`config.mk`:
```
export PLATFORM = ihp-sg13g2
export DESIGN_NAME = uart_tx_sched
export DESIGN_NICKNAME = d
export VERILOG_FILES = /design/src/rtl/uart_tx_sched.sv
export SDC_FILE = /design/constraint.sdc
export NUM_CORES = 1
export LEC_CHECK = 0
export BUFFER_PORTS_ARGS = -buffer_cell sg13g2_buf_2
export CORE_UTILIZATION = 62
export DETAILED_ROUTE_END_ITERATION = 8
export GPL_TIMING_DRIVEN = 0
export HOLD_SLACK_MARGIN = 0.02
export PLACE_DENSITY = 0.95
export SLEW_MARGIN = 10
export SYNTH_ARGS = -nofsm -noshare
export SYNTH_HDL_FRONTEND = slang
export SYNTH_SLANG_ARGS = --single-unit
```
`constraint.sdc`:
```
create_clock -name clk -period 3.1 [get_ports clk]
set_input_delay 0.31 -clock clk [delete_from_list [all_inputs] [get_ports clk]]
set_output_delay 0.31 -clock clk [all_outputs]
set_load 0.005 [all_outputs]
```
`src/rtl/uart_tx_sched.sv`:
```
// Two-client round-robin scheduler feeding a single 8N1 UART transmitter.
// Arbitration happens on every idle cycle and on the last stop-bit cycle, so frames can run back to back.
module uart_tx_sched #(
    parameter int CLKS_PER_BIT = 1736
) (
    input  logic       clk,
    input  logic       rst,
    input  logic       req0,
    input  logic [7:0] data0,
    output logic       ack0,
    input  logic       req1,
    input  logic [7:0] data1,
    output logic       ack1,
    output logic       tx,
    output logic       busy,
    output logic       src
);

    typedef enum logic [1:0] {
        IDLE,
        START,
        DATA,
        STOP
    } state_t;

    localparam logic [15:0] LAST_CNT = 16'(CLKS_PER_BIT - 1);

    state_t      r_state;
    logic [15:0] r_cnt;
    logic [2:0]  r_bit_idx;
    logic [7:0]  r_shift;
    logic        r_ptr;
    logic        r_tx;
    logic        r_busy;
    logic        r_src;
    logic        r_ack0;
    logic        r_ack1;

    logic        w_bit_end;
    logic        w_arb_point;
    logic        w_any_req;
    logic        w_gnt;
    logic [7:0]  w_gnt_data;

    assign w_bit_end   = (r_cnt == LAST_CNT);
    assign w_arb_point = (r_state == IDLE) || ((r_state == STOP) && w_bit_end);
    assign w_any_req   = req0 | req1;
    // With both clients requesting the pointer decides; otherwise the lone requester wins.
    assign w_gnt       = (req0 & req1) ? r_ptr : req1;
    assign w_gnt_data  = w_gnt ? data1 : data0;

    always_ff @(posedge clk) begin
        // NOTE: the shift register is reset too, so a mid-frame reset leaves no stale byte behind.
        if (rst) begin
            r_state   <= IDLE;
            r_cnt     <= '0;
            r_bit_idx <= '0;
            r_shift   <= '0;
            r_ptr     <= 1'b0;
            r_tx      <= 1'b1;
            r_busy    <= 1'b0;
            r_src     <= 1'b0;
            r_ack0    <= 1'b0;
            r_ack1    <= 1'b0;
        end else begin
            r_ack0 <= 1'b0;
            r_ack1 <= 1'b0;
            if (w_arb_point) begin
                r_cnt     <= '0;
                r_bit_idx <= '0;
                if (w_any_req) begin
                    r_state <= START;
                    r_shift <= w_gnt_data;
                    r_src   <= w_gnt;
                    r_ptr   <= ~w_gnt;
                    r_ack0  <= ~w_gnt;
                    r_ack1  <= w_gnt;
                    r_tx    <= 1'b0;
                    r_busy  <= 1'b1;
                end else begin
                    r_state <= IDLE;
                    r_tx    <= 1'b1;
                    r_busy  <= 1'b0;
                end
            end else begin
                r_cnt <= w_bit_end ? '0 : r_cnt + 16'd1;
                if (w_bit_end) begin
                    case (r_state)
                        START: begin
                            r_state <= DATA;
                            r_tx    <= r_shift[0];
                            r_shift <= r_shift >> 1;
                        end
                        DATA: begin
                            r_bit_idx <= r_bit_idx + 3'd1;
                            if (r_bit_idx == 3'd7) begin
                                r_state <= STOP;
                                r_tx    <= 1'b1;
                            end else begin
                                r_tx    <= r_shift[0];
                                r_shift <= r_shift >> 1;
                            end
                        end
                        default: ;
                    endcase
                end
            end
        end
    end

    assign ack0 = r_ack0;
    assign ack1 = r_ack1;
    assign tx   = r_tx;
    assign busy = r_busy;
    assign src  = r_src;

endmodule
```
# After elaboration in Yosys (flattened, before gate mapping)
# Cells that the tools add are included.
[classes]
n_addsub = 2
n_bitwise = 5
reduce_logical = 13
mux = 18
eq_ne = 8
[ops]
columns = ["cell", "n"]
rows = [
  ["$mux W8", 5],
  ["$add A16 B1 Y16 const B", 1],
  ["$eq A16 B11 Y1 const B", 1],
  ["$pmux W8 S2", 1],
  ["$mux W1", 7],
  ["$mux W2", 3],
  ["$ne A3 B3 Y1 const B", 2],
  ["$reduce_and A2 Y1", 3],
  ["$reduce_or A3 Y1", 2],
  ["$eq A2 B2 Y1 const B", 2],
  ["$pmux W2 S2", 1],
  ["$reduce_and A4 Y1", 1],
  ["$add A3 B1 Y3 const B", 1],
  ["$eq A3 B3 Y1 const B", 1],
  ["$not A1 Y1", 3],
  ["$reduce_and A3 Y1", 1],
  ["$reduce_bool A3 Y1", 1],
  ["$eq A2 B1 Y1 const B", 1],
  ["$logic_not A2 Y1", 1],
  ["$ne A2 B1 Y1 const B", 1],
  ["$pmux W1 S2", 1],
  ["$reduce_bool A2 Y1", 1],
  ["$reduce_or A2 Y1", 1],
  ["$and A1 B1 Y1", 1],
  ["other kinds (3)", 3],
]
[totals]
inputBits = 20
output_inout_bits = 5
regBits = 35

# Logic depth before layout (Yosys ltp)
# Gate-level depths: netlist (run 1).
[logic_depth]
word_depth = 5
mapped_depth = 8
depth_no_buf = 6

# Worst setup path after synthesis (run 1)
# Ideal clock, no wire load.
[synth_path]
path_type = "register -> register"
from = "register r_cnt[0]"
to = "register r_cnt[14]"
arrival_ns = 1.163
required_time_ns = 2.980
path_stages_with_launch = 7
synth_period_minus_slack_ns = 1.283
setup_slack_ns = 1.817
cell_sequence = "dfrbpq_1 and3_2 nand4_1 nor4_2 nand4_1 xor2_1 nor2_2"
[synth_via]
elab_chain_len = 4
word_cells_on_any_way = 5
classes_between = "add/sub: 1; eq/ne: 1; reduce/logical: 3"
[synth_lines]
columns = ["item", "line_no", "rtl"]
rows = [
  ["from (decl)", "29", "logic [15:0] r_cnt;"],
  ["from (signal assigned)", "86", "r_cnt <= w_bit_end ? '0 : r_cnt + 16'd1;"],
  ["parallel branches: the longest is 4 deep, another holds $add A16 B1 Y16", "--", ""],
]
# Several ways; the timed one is not identified.
# A chain may end at the register's enable or synchronous reset.

# Final worst setup path (run 1)
[layout_path]
from = "register r_cnt[9]"
to = "register r_cnt[13]"
# The elaborated chain is that of the path after synthesis.

==> results.toml, run 1 <==
[cells_and_area]
antenna_cells = 0
syn_to_final_growth_pct = 20.2
multi_input_comb_area_um2 = 1590
seqCellArea_um2 = 1710
finalInstanceArea_um2 = 4190
final_nets = 316
nFillCells = 225
final_cells = 299
drive_gt1_frac = 0.137

[power_and_ir_drop]
p_leak_nw = 94.0
p_per_area_nw_per_um2 = 223
ir_worst_vdd_v = 0.00166

[worst_setup_path]
cp.required_ns = 3.20
path_class = "register to register"
crit_slowest_cell = "nand4_1"
crit_chain = "nand4_1 > nor3_1 > nand2_1 > buf_1 > buf_1 > nand3b_1 > buf_1 > buf_2 > buf_1 > nor2_1"
r2r-start = "r_cnt[9]"
crit_top_cell = "buf_1"
start_kind = "register"
crit_path_max_fanout = 8
critPathLaunch = "r_cnt[9]"
worst-endpoint-arrival_ns = 1.87
cp_top_family = "buffers and inverters"
worstSetupEndpointType = "register"
crit_buf_inv = 5
max_stage_delay_ns = 0.23

[synth]
synth_common_cells = "dfrbpq_1 (35), nor2_1 (21), nand2_1 (20), nor3_1 (15), inv_1 (14)"
syn_inst = 216
synthDistinctLibCells = 30
ys_top_cells_by_area = "dfrbpq_1 (49%), nor2_1 (4.4%), mux2_1 (4.2%)"
syn_area_um2 = 3480
synth-seq-cells = 35
synth_most_common_cell = "dfrbpq_1"
seq_area_frac_synth = 0.492
yosysWarnings = 1
synth_area_leader_cell = "dfrbpq_1"
synth_ff_type = "dfrbpq_1"
synth_top_area_frac = 0.492
syn_avg_cell_area_um2 = 16.1

[timing]
max-slew-margin-rel = 0.866
setup_viol = 0
fin_worst_skew_ns = 0.00459
final.setup.worst_slack_ns = 1.33
drv_slew = 0
fin_crit_sh = 0.571
fmax_ghz = 0.565
drv_fanout = 0
worst_pin_slew_ns = 0.337
finalHoldViolations = 0
finalSetupTns_ns = 0
rsz0062_at_grt = "no"
period_minus_slack_ns = 1.77

[die]
fp.dieArea_um2 = 12100
io_pins = 25
n_tap_cell = 0
die-height_um = 110
fp-row-count = 19
fp.coreArea_um2 = 5340
start_util = 0.652
die_w_um = 110

[routing]
viasPerCell = 5.60
routed_wl_mm = 5.93
dr.pass1.iters = 4
ant_nets = 0
vias = 1674
first_iter_violations = 132
drcViolationCount = 0
avgRoutedWirePerCell_um = 19.8

[clocking]
clk_latency_ns = 0.22
cts_hold_buffers = 0
clkSinkCount = 35
clk_pin_slew_ns = 0.04
post-cts-setup-buffer-count = 0
clockBufferDepth = 2
htreeDepth = 3
cts_tree = "built"
ctsResizeCount = 0
cts_made_buffers = 9
cts_root_buf = "buf_4"

[worst_hold_path]
min_from = "req0"
hold_path.class = "input pin to register"

[job]
drv_cap = 0

[place]
placed_cell_area_um2 = 4030
numPlacedInstances = 285
preCtsSetupSlack_ns = 1.41
hpwl_mm = 4.50
io_buffers = 24
place_congestion = 0.503

[grt]
grt_util_all_layers = 0.0754
antenna_found_initial = 0
grt_overflow_total = 0
grt_first_pass_wirelength_mm = 10.1
grt_pass1_vias = 1741
grt_max_degree = 9

[status]
status = "complete, no violations"
-- cell type report --
class | count | share of cell area
Multi-Input combinational cell | 154 | 0.381
Buffer | 12 | 0.0221
Tie cell | 35 | 0.0607
Sequential cell | 35 | 0.410
Clock inverter | 5 | 0.00650
Clock buffer | 9 | 0.0312
Inverter | 14 | 0.0182
Timing Repair Buffer | 35 | 0.0711
-- logic make-up after synthesis --
kind of cell | Yosys count | share of synthesized area
AO/OA/AOI/OAI | 36 | 0.106
XOR/XNOR | 16 | 0.0667
buffers and inverters | 26 | 0.0484
flip-flops | 35 | 0.492
multiplexers | 8 | 0.0417
other | 1 | 0.00208
AND/OR/NAND/NOR | 94 | 0.243
-- per-layer routing --
| layer | vias to the layer above | track usage | routed length [um] |
|---|---|---|---|
| Metal2 | 739 | 0.214 | 3390 |
| Metal1 | 888 | - | - |
| Metal4 | 0 | 0.00240 | 255 |
| Metal5 | - | 0 | 0 |
| Metal3 | 47 | 0.101 | 2290 |
-- worst paths after layout --
check / end / slack, ns / cells after the start
worst max-delay path: r_cnt[13] / 1.33 / 10
worst min-delay path: r_ptr / 0.29 / 3
worst max register to register: r_cnt[13] / 1.33 / 10
worst min register to register: r_cnt[0] / 0.30 / 1
-- flip-flops by register name, summed over array words and instances (netlist names) --
| name | cells |
|---|---|
| r_bit_idx | 3 |
| r_cnt | 16 |
| busy | 1 |
| ack1 | 1 |
| r_shift | 8 |
| r_ptr | 1 |
| src | 1 |
| r_state | 2 |
| ack0 | 1 |
| tx | 1 |
-- worst reg2reg max path: stages (launching register included) --
cell and delay (ns):
dfrbpq_1 0.22, nand4_1 0.23, nor3_1 0.20, nand2_1 0.11
buf_1 0.11, buf_1 0.15, nand3b_1 0.08, buf_1 0.17
buf_2 0.14, buf_1 0.17, nor2_1 0.07
-- cell usage in the layout, fill, tap and decap left out, types with 5 or more instances in the layout --
| cell | Yosys | routed |
|---|---|---|
| xnor2_1 | 8 | 8 |
| a21oi_1 | 13 | 13 |
| nand3_1 | 5 | 5 |
| mux2_1 | 8 | 8 |
| tiehi | 1 | 35 |
| nor3_1 | 15 | 15 |
| a21o_1 | 9 | 9 |
| buf_1 | 9 | 20 |
| xor2_1 | 8 | 8 |
| inv_1 | 14 | 19 |
| nand2_1 | 20 | 20 |
| o21ai_1 | 12 | 12 |
| nor2_1 | 21 | 21 |
| buf_4 | 0 | 9 |
| dfrbpq_1 | 35 | 35 |
| buf_2 | 3 | 27 |
-- where the power goes --
group | switching (mW) | internal, mW | total, mW
combinational | 0.0461 | 0.0368 | 0.0829
sequential | 0.00424 | 0.630 | 0.635
clock | 0.107 | 0.111 | 0.218
-- stage by stage --
| step | hold WS [ns] | utilization | total power, mW |
|---|---|---|---|
| after floorplan | 0.267 | - | 0.694 |
| after global placement | 0.284 | 0.739 | 0.715 |
| after detailed placement | 0.288 | 0.754 | 0.723 |
| after CTS | 0.283 | 0.783 | 0.939 |
| after global routing | 0.295 | 0.783 | 0.972 |
| final | 0.291 | 0.783 | 0.935 |
No activity file was read; power rests on OpenSTA's default activity.
==> inputs of run 2 (changes only) <==
CORE_UTILIZATION = 58   (was 62)
PLACE_DENSITY = 0.92   (was 0.95)
clock period = 1.75 ns   (was 3.1 ns; I/O delays follow)
==> results.toml, run 2 (synthesis gave the netlist of run 1 again) <==
[status]
status = "complete, no violations"

[clocking]
clkSinkCount = 35
cts_root_buf = "buf_4"
clk_pin_slew_ns = 0.04
htreeDepth = 3
clk_latency_ns = 0.22
cts_made_buffers = 9
clockBufferDepth = 2
cts_hold_buffers = 0
cts_tree = "built"

[job]
drv_cap = 0

[grt]
grt_util_all_layers = 0.0713
grt_first_pass_wirelength_mm = 9.94
grt_overflow_total = 0
antenna_found_initial = 0
grt_max_degree = 9
grt_pass1_vias = 1670

[place]
place_congestion = 0.465
io_buffers = 24
preCtsSetupSlack_ns = 0.0205
hpwl_mm = 4.70

[worst_setup_path]
cp.required_ns = 1.82
cp_top_family = "buffers and inverters"
crit_slowest_cell = "dfrbpq_1"
path_class = "register to register"
worstSetupEndpointType = "register"
max_stage_delay_ns = 0.17
crit_chain = "buf_1 > buf_1 > nand2_1 > nor4_1 > a21o_1 > buf_1 > buf_2 > buf_2 > buf_2 > a21oi_1 > nor3_1"
worst-endpoint-arrival_ns = 1.65
crit_path_max_fanout = 8
start_kind = "register"
crit_buf_inv = 6

[routing]
vias = 1672
routed_wl_mm = 5.99
ant_nets = 0
viasPerCell = 5.52
wl_metal2_mm = 3.51
drcViolationCount = 0
dr.pass1.iters = 4
avgRoutedWirePerCell_um = 19.8
first_iter_violations = 107
dr_wl_metal4_um = 217
dr_wl_metal3_mm = 2.23

[cells_and_area]
regMostFlops = "r_cnt"
largest_register_ffs = 16
post-route-util = 0.727
syn_to_final_growth_pct = 21.2
drive_gt1_frac = 0.149
final_nets = 320
reg_top3 = "r_cnt x16, r_shift x8, r_bit_idx x3"
final_cell_mix = "dfrbpq_1 (35), tiehi (35), buf_2 (31), nor2_1 (21)"
antenna_cells = 0

[timing]
fin_worst_skew_ns = 0.00570
drv_slew = 0
period_minus_slack_ns = 1.57
finalSetupTns_ns = 0
final.setup.worst_slack_ns = 0.176
setup_viol = 0
drv_fanout = 0
finalHoldViolations = 0
worst_pin_slew_ns = 0.295
fin_crit_sh = 0.900
rsz0062_at_grt = "no"
fmax_ghz = 0.635
max-slew-margin-rel = 0.883

[worst_hold_path]
hold_path.class = "input pin to register"

[die]
die-height_um = 113
n_tap_cell = 0
fp.dieArea_um2 = 12700
fp.coreArea_um2 = 5810
die_w_um = 113
start_util = 0.600
io_pins = 25
fp-row-count = 20

[power_and_ir_drop]
total_power_mw = 1.65
ir_worst_vdd_v = 0.00266
p_per_area_nw_per_um2 = 392
p_leak_nw = 116
==> run 2: per-stage QoR <==
stage	hold slack, ns	area [um2]	std cells
6_report	0.186	4220	303
5_1_grt	0.195	4220	303
4_1_cts	0.179	4190	299
3_5_place_dp	0.292	4030	285
3_3_place_gp	0.286	3950	274
2_1_floorplan	0.267	3730	250
==> run 2: final timing paths <==
kind / from / to / slack (ns) / cells after the start
max: r_state[1] / r_ptr / 0.18 / 11
min: req0 / r_ptr / 0.19 / 3
max reg2reg: r_state[1] / r_ptr / 0.18 / 11
min reg2reg: src / src / 0.30 / 2
==> run 2: power by group <==
| group | internal [mW] | switching (mW) |
|---|---|---|
| registers | 1.12 | 0.00757 |
| clock network | 0.197 | 0.183 |
| logic | 0.0681 | 0.0830 |
| total | 1.38 | 0.273 |
==> run 2: layer usage <==
layer / part of all wire / vias to the layer above / global-route usage
Metal4: 0.036 / 4 / 0
Metal2: 0.59 / 727 / 0.196
Metal3: 0.37 / 46 / 0.101
Metal5: 0.0057 / - / 0
Metal1: - / 895 / -
==> run 2: layout make-up <==
| cell class | count | area [um2] |
|---|---|---|
| Fill cell | 279 | 1580 |
| Buffer | 11 | 85.3 |
| Sequential cell | 35 | 1710 |
| Timing Repair Buffer | 40 | 341 |
| Clock inverter | 5 | 27.2 |
| Tie cell | 35 | 254 |
| Multi-Input combinational cell | 154 | 1590 |
| Clock buffer | 9 | 131 |
| Inverter | 14 | 76.2 |
==> run 2: worst register-to-register path, delay by kind of cell (launching register included) <==
kind	cells	stage delay (ns)
buffers and inverters	6	0.70
AO/OA/AOI/OAI	2	0.23
AND/OR/NAND/NOR	3	0.34
flip-flops	1	0.17
==> run 2: repair_timing <==
item / CTS / global route
setup buffers: 0 / 5
endpoints found under the setup margin: 0 / 15
resized for setup: 0 / 4
==> inputs of run 3 (changes only) <==
GPL_TIMING_DRIVEN = not set   (was 0)
REMOVE_ABC_BUFFERS = 1   (was not set)
==> results.toml, run 3 (synthesis gave the netlist of run 1 again) <==
[timing]
worst_pin_slew_ns = 0.279
fin_crit_sh = 0.807
final.setup.worst_slack_ns = 0.338
period_minus_slack_ns = 1.41
setup_viol = 0
rsz0062_at_grt = "no"
fmax_ghz = 0.708
finalSetupTns_ns = 0
finalHoldViolations = 0
max-slew-margin-rel = 0.889
drv_fanout = 0
drv_slew = 0
fin_worst_skew_ns = 0.00379

[job]
drv_cap = 0

[clocking]
cts_made_buffers = 9
clk_pin_slew_ns = 0.04
clockBufferDepth = 2
clkSinkCount = 35
clk_latency_ns = 0.22
post-cts-setup-buffer-count = 0
ctsResizeCount = 0
cts_root_buf = "buf_4"
htreeDepth = 3
cts_hold_buffers = 0
cts_tree = "built"

[worst_setup_path]
crit_path_max_fanout = 8
worstSetupEndpointType = "register"
start_kind = "register"
path_class = "register to register"
cp.required_ns = 1.85
worst-endpoint-arrival_ns = 1.51
rrSetupSlack_ns = 0.34
rr_worst_depth = 7

[power_and_ir_drop]
ir_worst_vdd_v = 0.00325
p_leak_nw = 119
p_per_area_nw_per_um2 = 399
total_power_mw = 1.65

[routing]
first_iter_violations = 72
vias = 1630
routed_wl_mm = 5.79
avgRoutedWirePerCell_um = 19.9
drcViolationCount = 0
dr.pass1.iters = 4
ant_nets = 0
viasPerCell = 5.60

[cells_and_area]
drive_gt1_frac = 0.134
regMostFlops = "r_cnt"
syn_to_final_growth_pct = 18.4
final_cell_mix = "dfrbpq_1 (35), tiehi (35), buf_2 (25), nor2_1 (21), nand2_1 (20)"
finalInstanceArea_um2 = 4120
antenna_cells = 0
reg_top3 = "r_cnt x16, r_shift x8, r_bit_idx x3"
final_nets = 308
largest_register_ffs = 16

[place]
place_congestion = 0.514
hpwl_mm = 4.47
placed_cell_area_um2 = 3970
io_buffers = 24
preCtsSetupSlack_ns = 0.340

[die]
fp.dieArea_um2 = 12700
fp-row-count = 20
die_w_um = 113
io_pins = 25
die-height_um = 113
start_util = 0.600
fp.coreArea_um2 = 5810
n_tap_cell = 0

[worst_hold_path]
holdPathStages = 2
hold_path.class = "input pin to register"

[grt]
grt_overflow_total = 0
grt_pass1_vias = 1596
antenna_found_initial = 0
grt_max_degree = 9
grt_util_all_layers = 0.0689
grt_first_pass_wirelength_mm = 9.40

[status]
status = "complete, no violations"
run 3: changes by cell type in the layout (fill, tap and decap cells not counted):
| cell | delta |
|---|---|
| buf_1 | -6 |
| buf_2 | -6 |
run 3: final cells by class:
cell class                      count  area [um2]
Fill cell                         300        1680
Inverter                           14        76.2
Clock buffer                        9         131
Sequential cell                    35        1710
Multi-Input combinational cell    154        1590
Timing Repair Buffer               39         328
Tie cell                           35         254
Clock inverter                      5        27.2
run 3: worst paths after layout:
check | startpoint | to
max | r_cnt[9] | r_shift[7]
min | rst | busy
max reg2reg | r_cnt[9] | r_shift[7]
min reg2reg | r_cnt[0] | r_cnt[0]
run 3: per-stage QoR:
stage,hold slack (ns),utilization,instances
floorplan,0.228,-,238
global placement,0.278,0.683,277
detailed placement,0.295,0.683,277
CTS,0.119,0.710,291
global route,0.111,0.710,291
finish,0.133,0.710,291
run 3: critical path, stage by stage (launching register included):
cell and delay (ns):
dfrbpq_1 0.23, nand4_1 0.18, nor3_1 0.16, nand2_1 0.14, o21ai_1 0.18, buf_1 0.19, nand3_1 0.13, a21oi_1 0.08
run 3: report_power, final:
part           internal [mW]  switching (mW)  total [mW]
sequential              1.12         0.00899        1.13
clock                  0.196           0.183       0.379
combinational         0.0610          0.0795       0.140
total                   1.37           0.271        1.65
run 3: routing by layer:
| layer | routed length [um] | vias up | part of all wire | global-route usage |
|---|---|---|---|---|
| Metal5 | 0 | - | 0 | 0 |
| Metal4 | 303 | 0 | 0.052 | 0.00192 |
| Metal3 | 2290 | 49 | 0.40 | 0.0965 |
| Metal2 | 3190 | 709 | 0.55 | 0.189 |
| Metal1 | - | 872 | - | - |
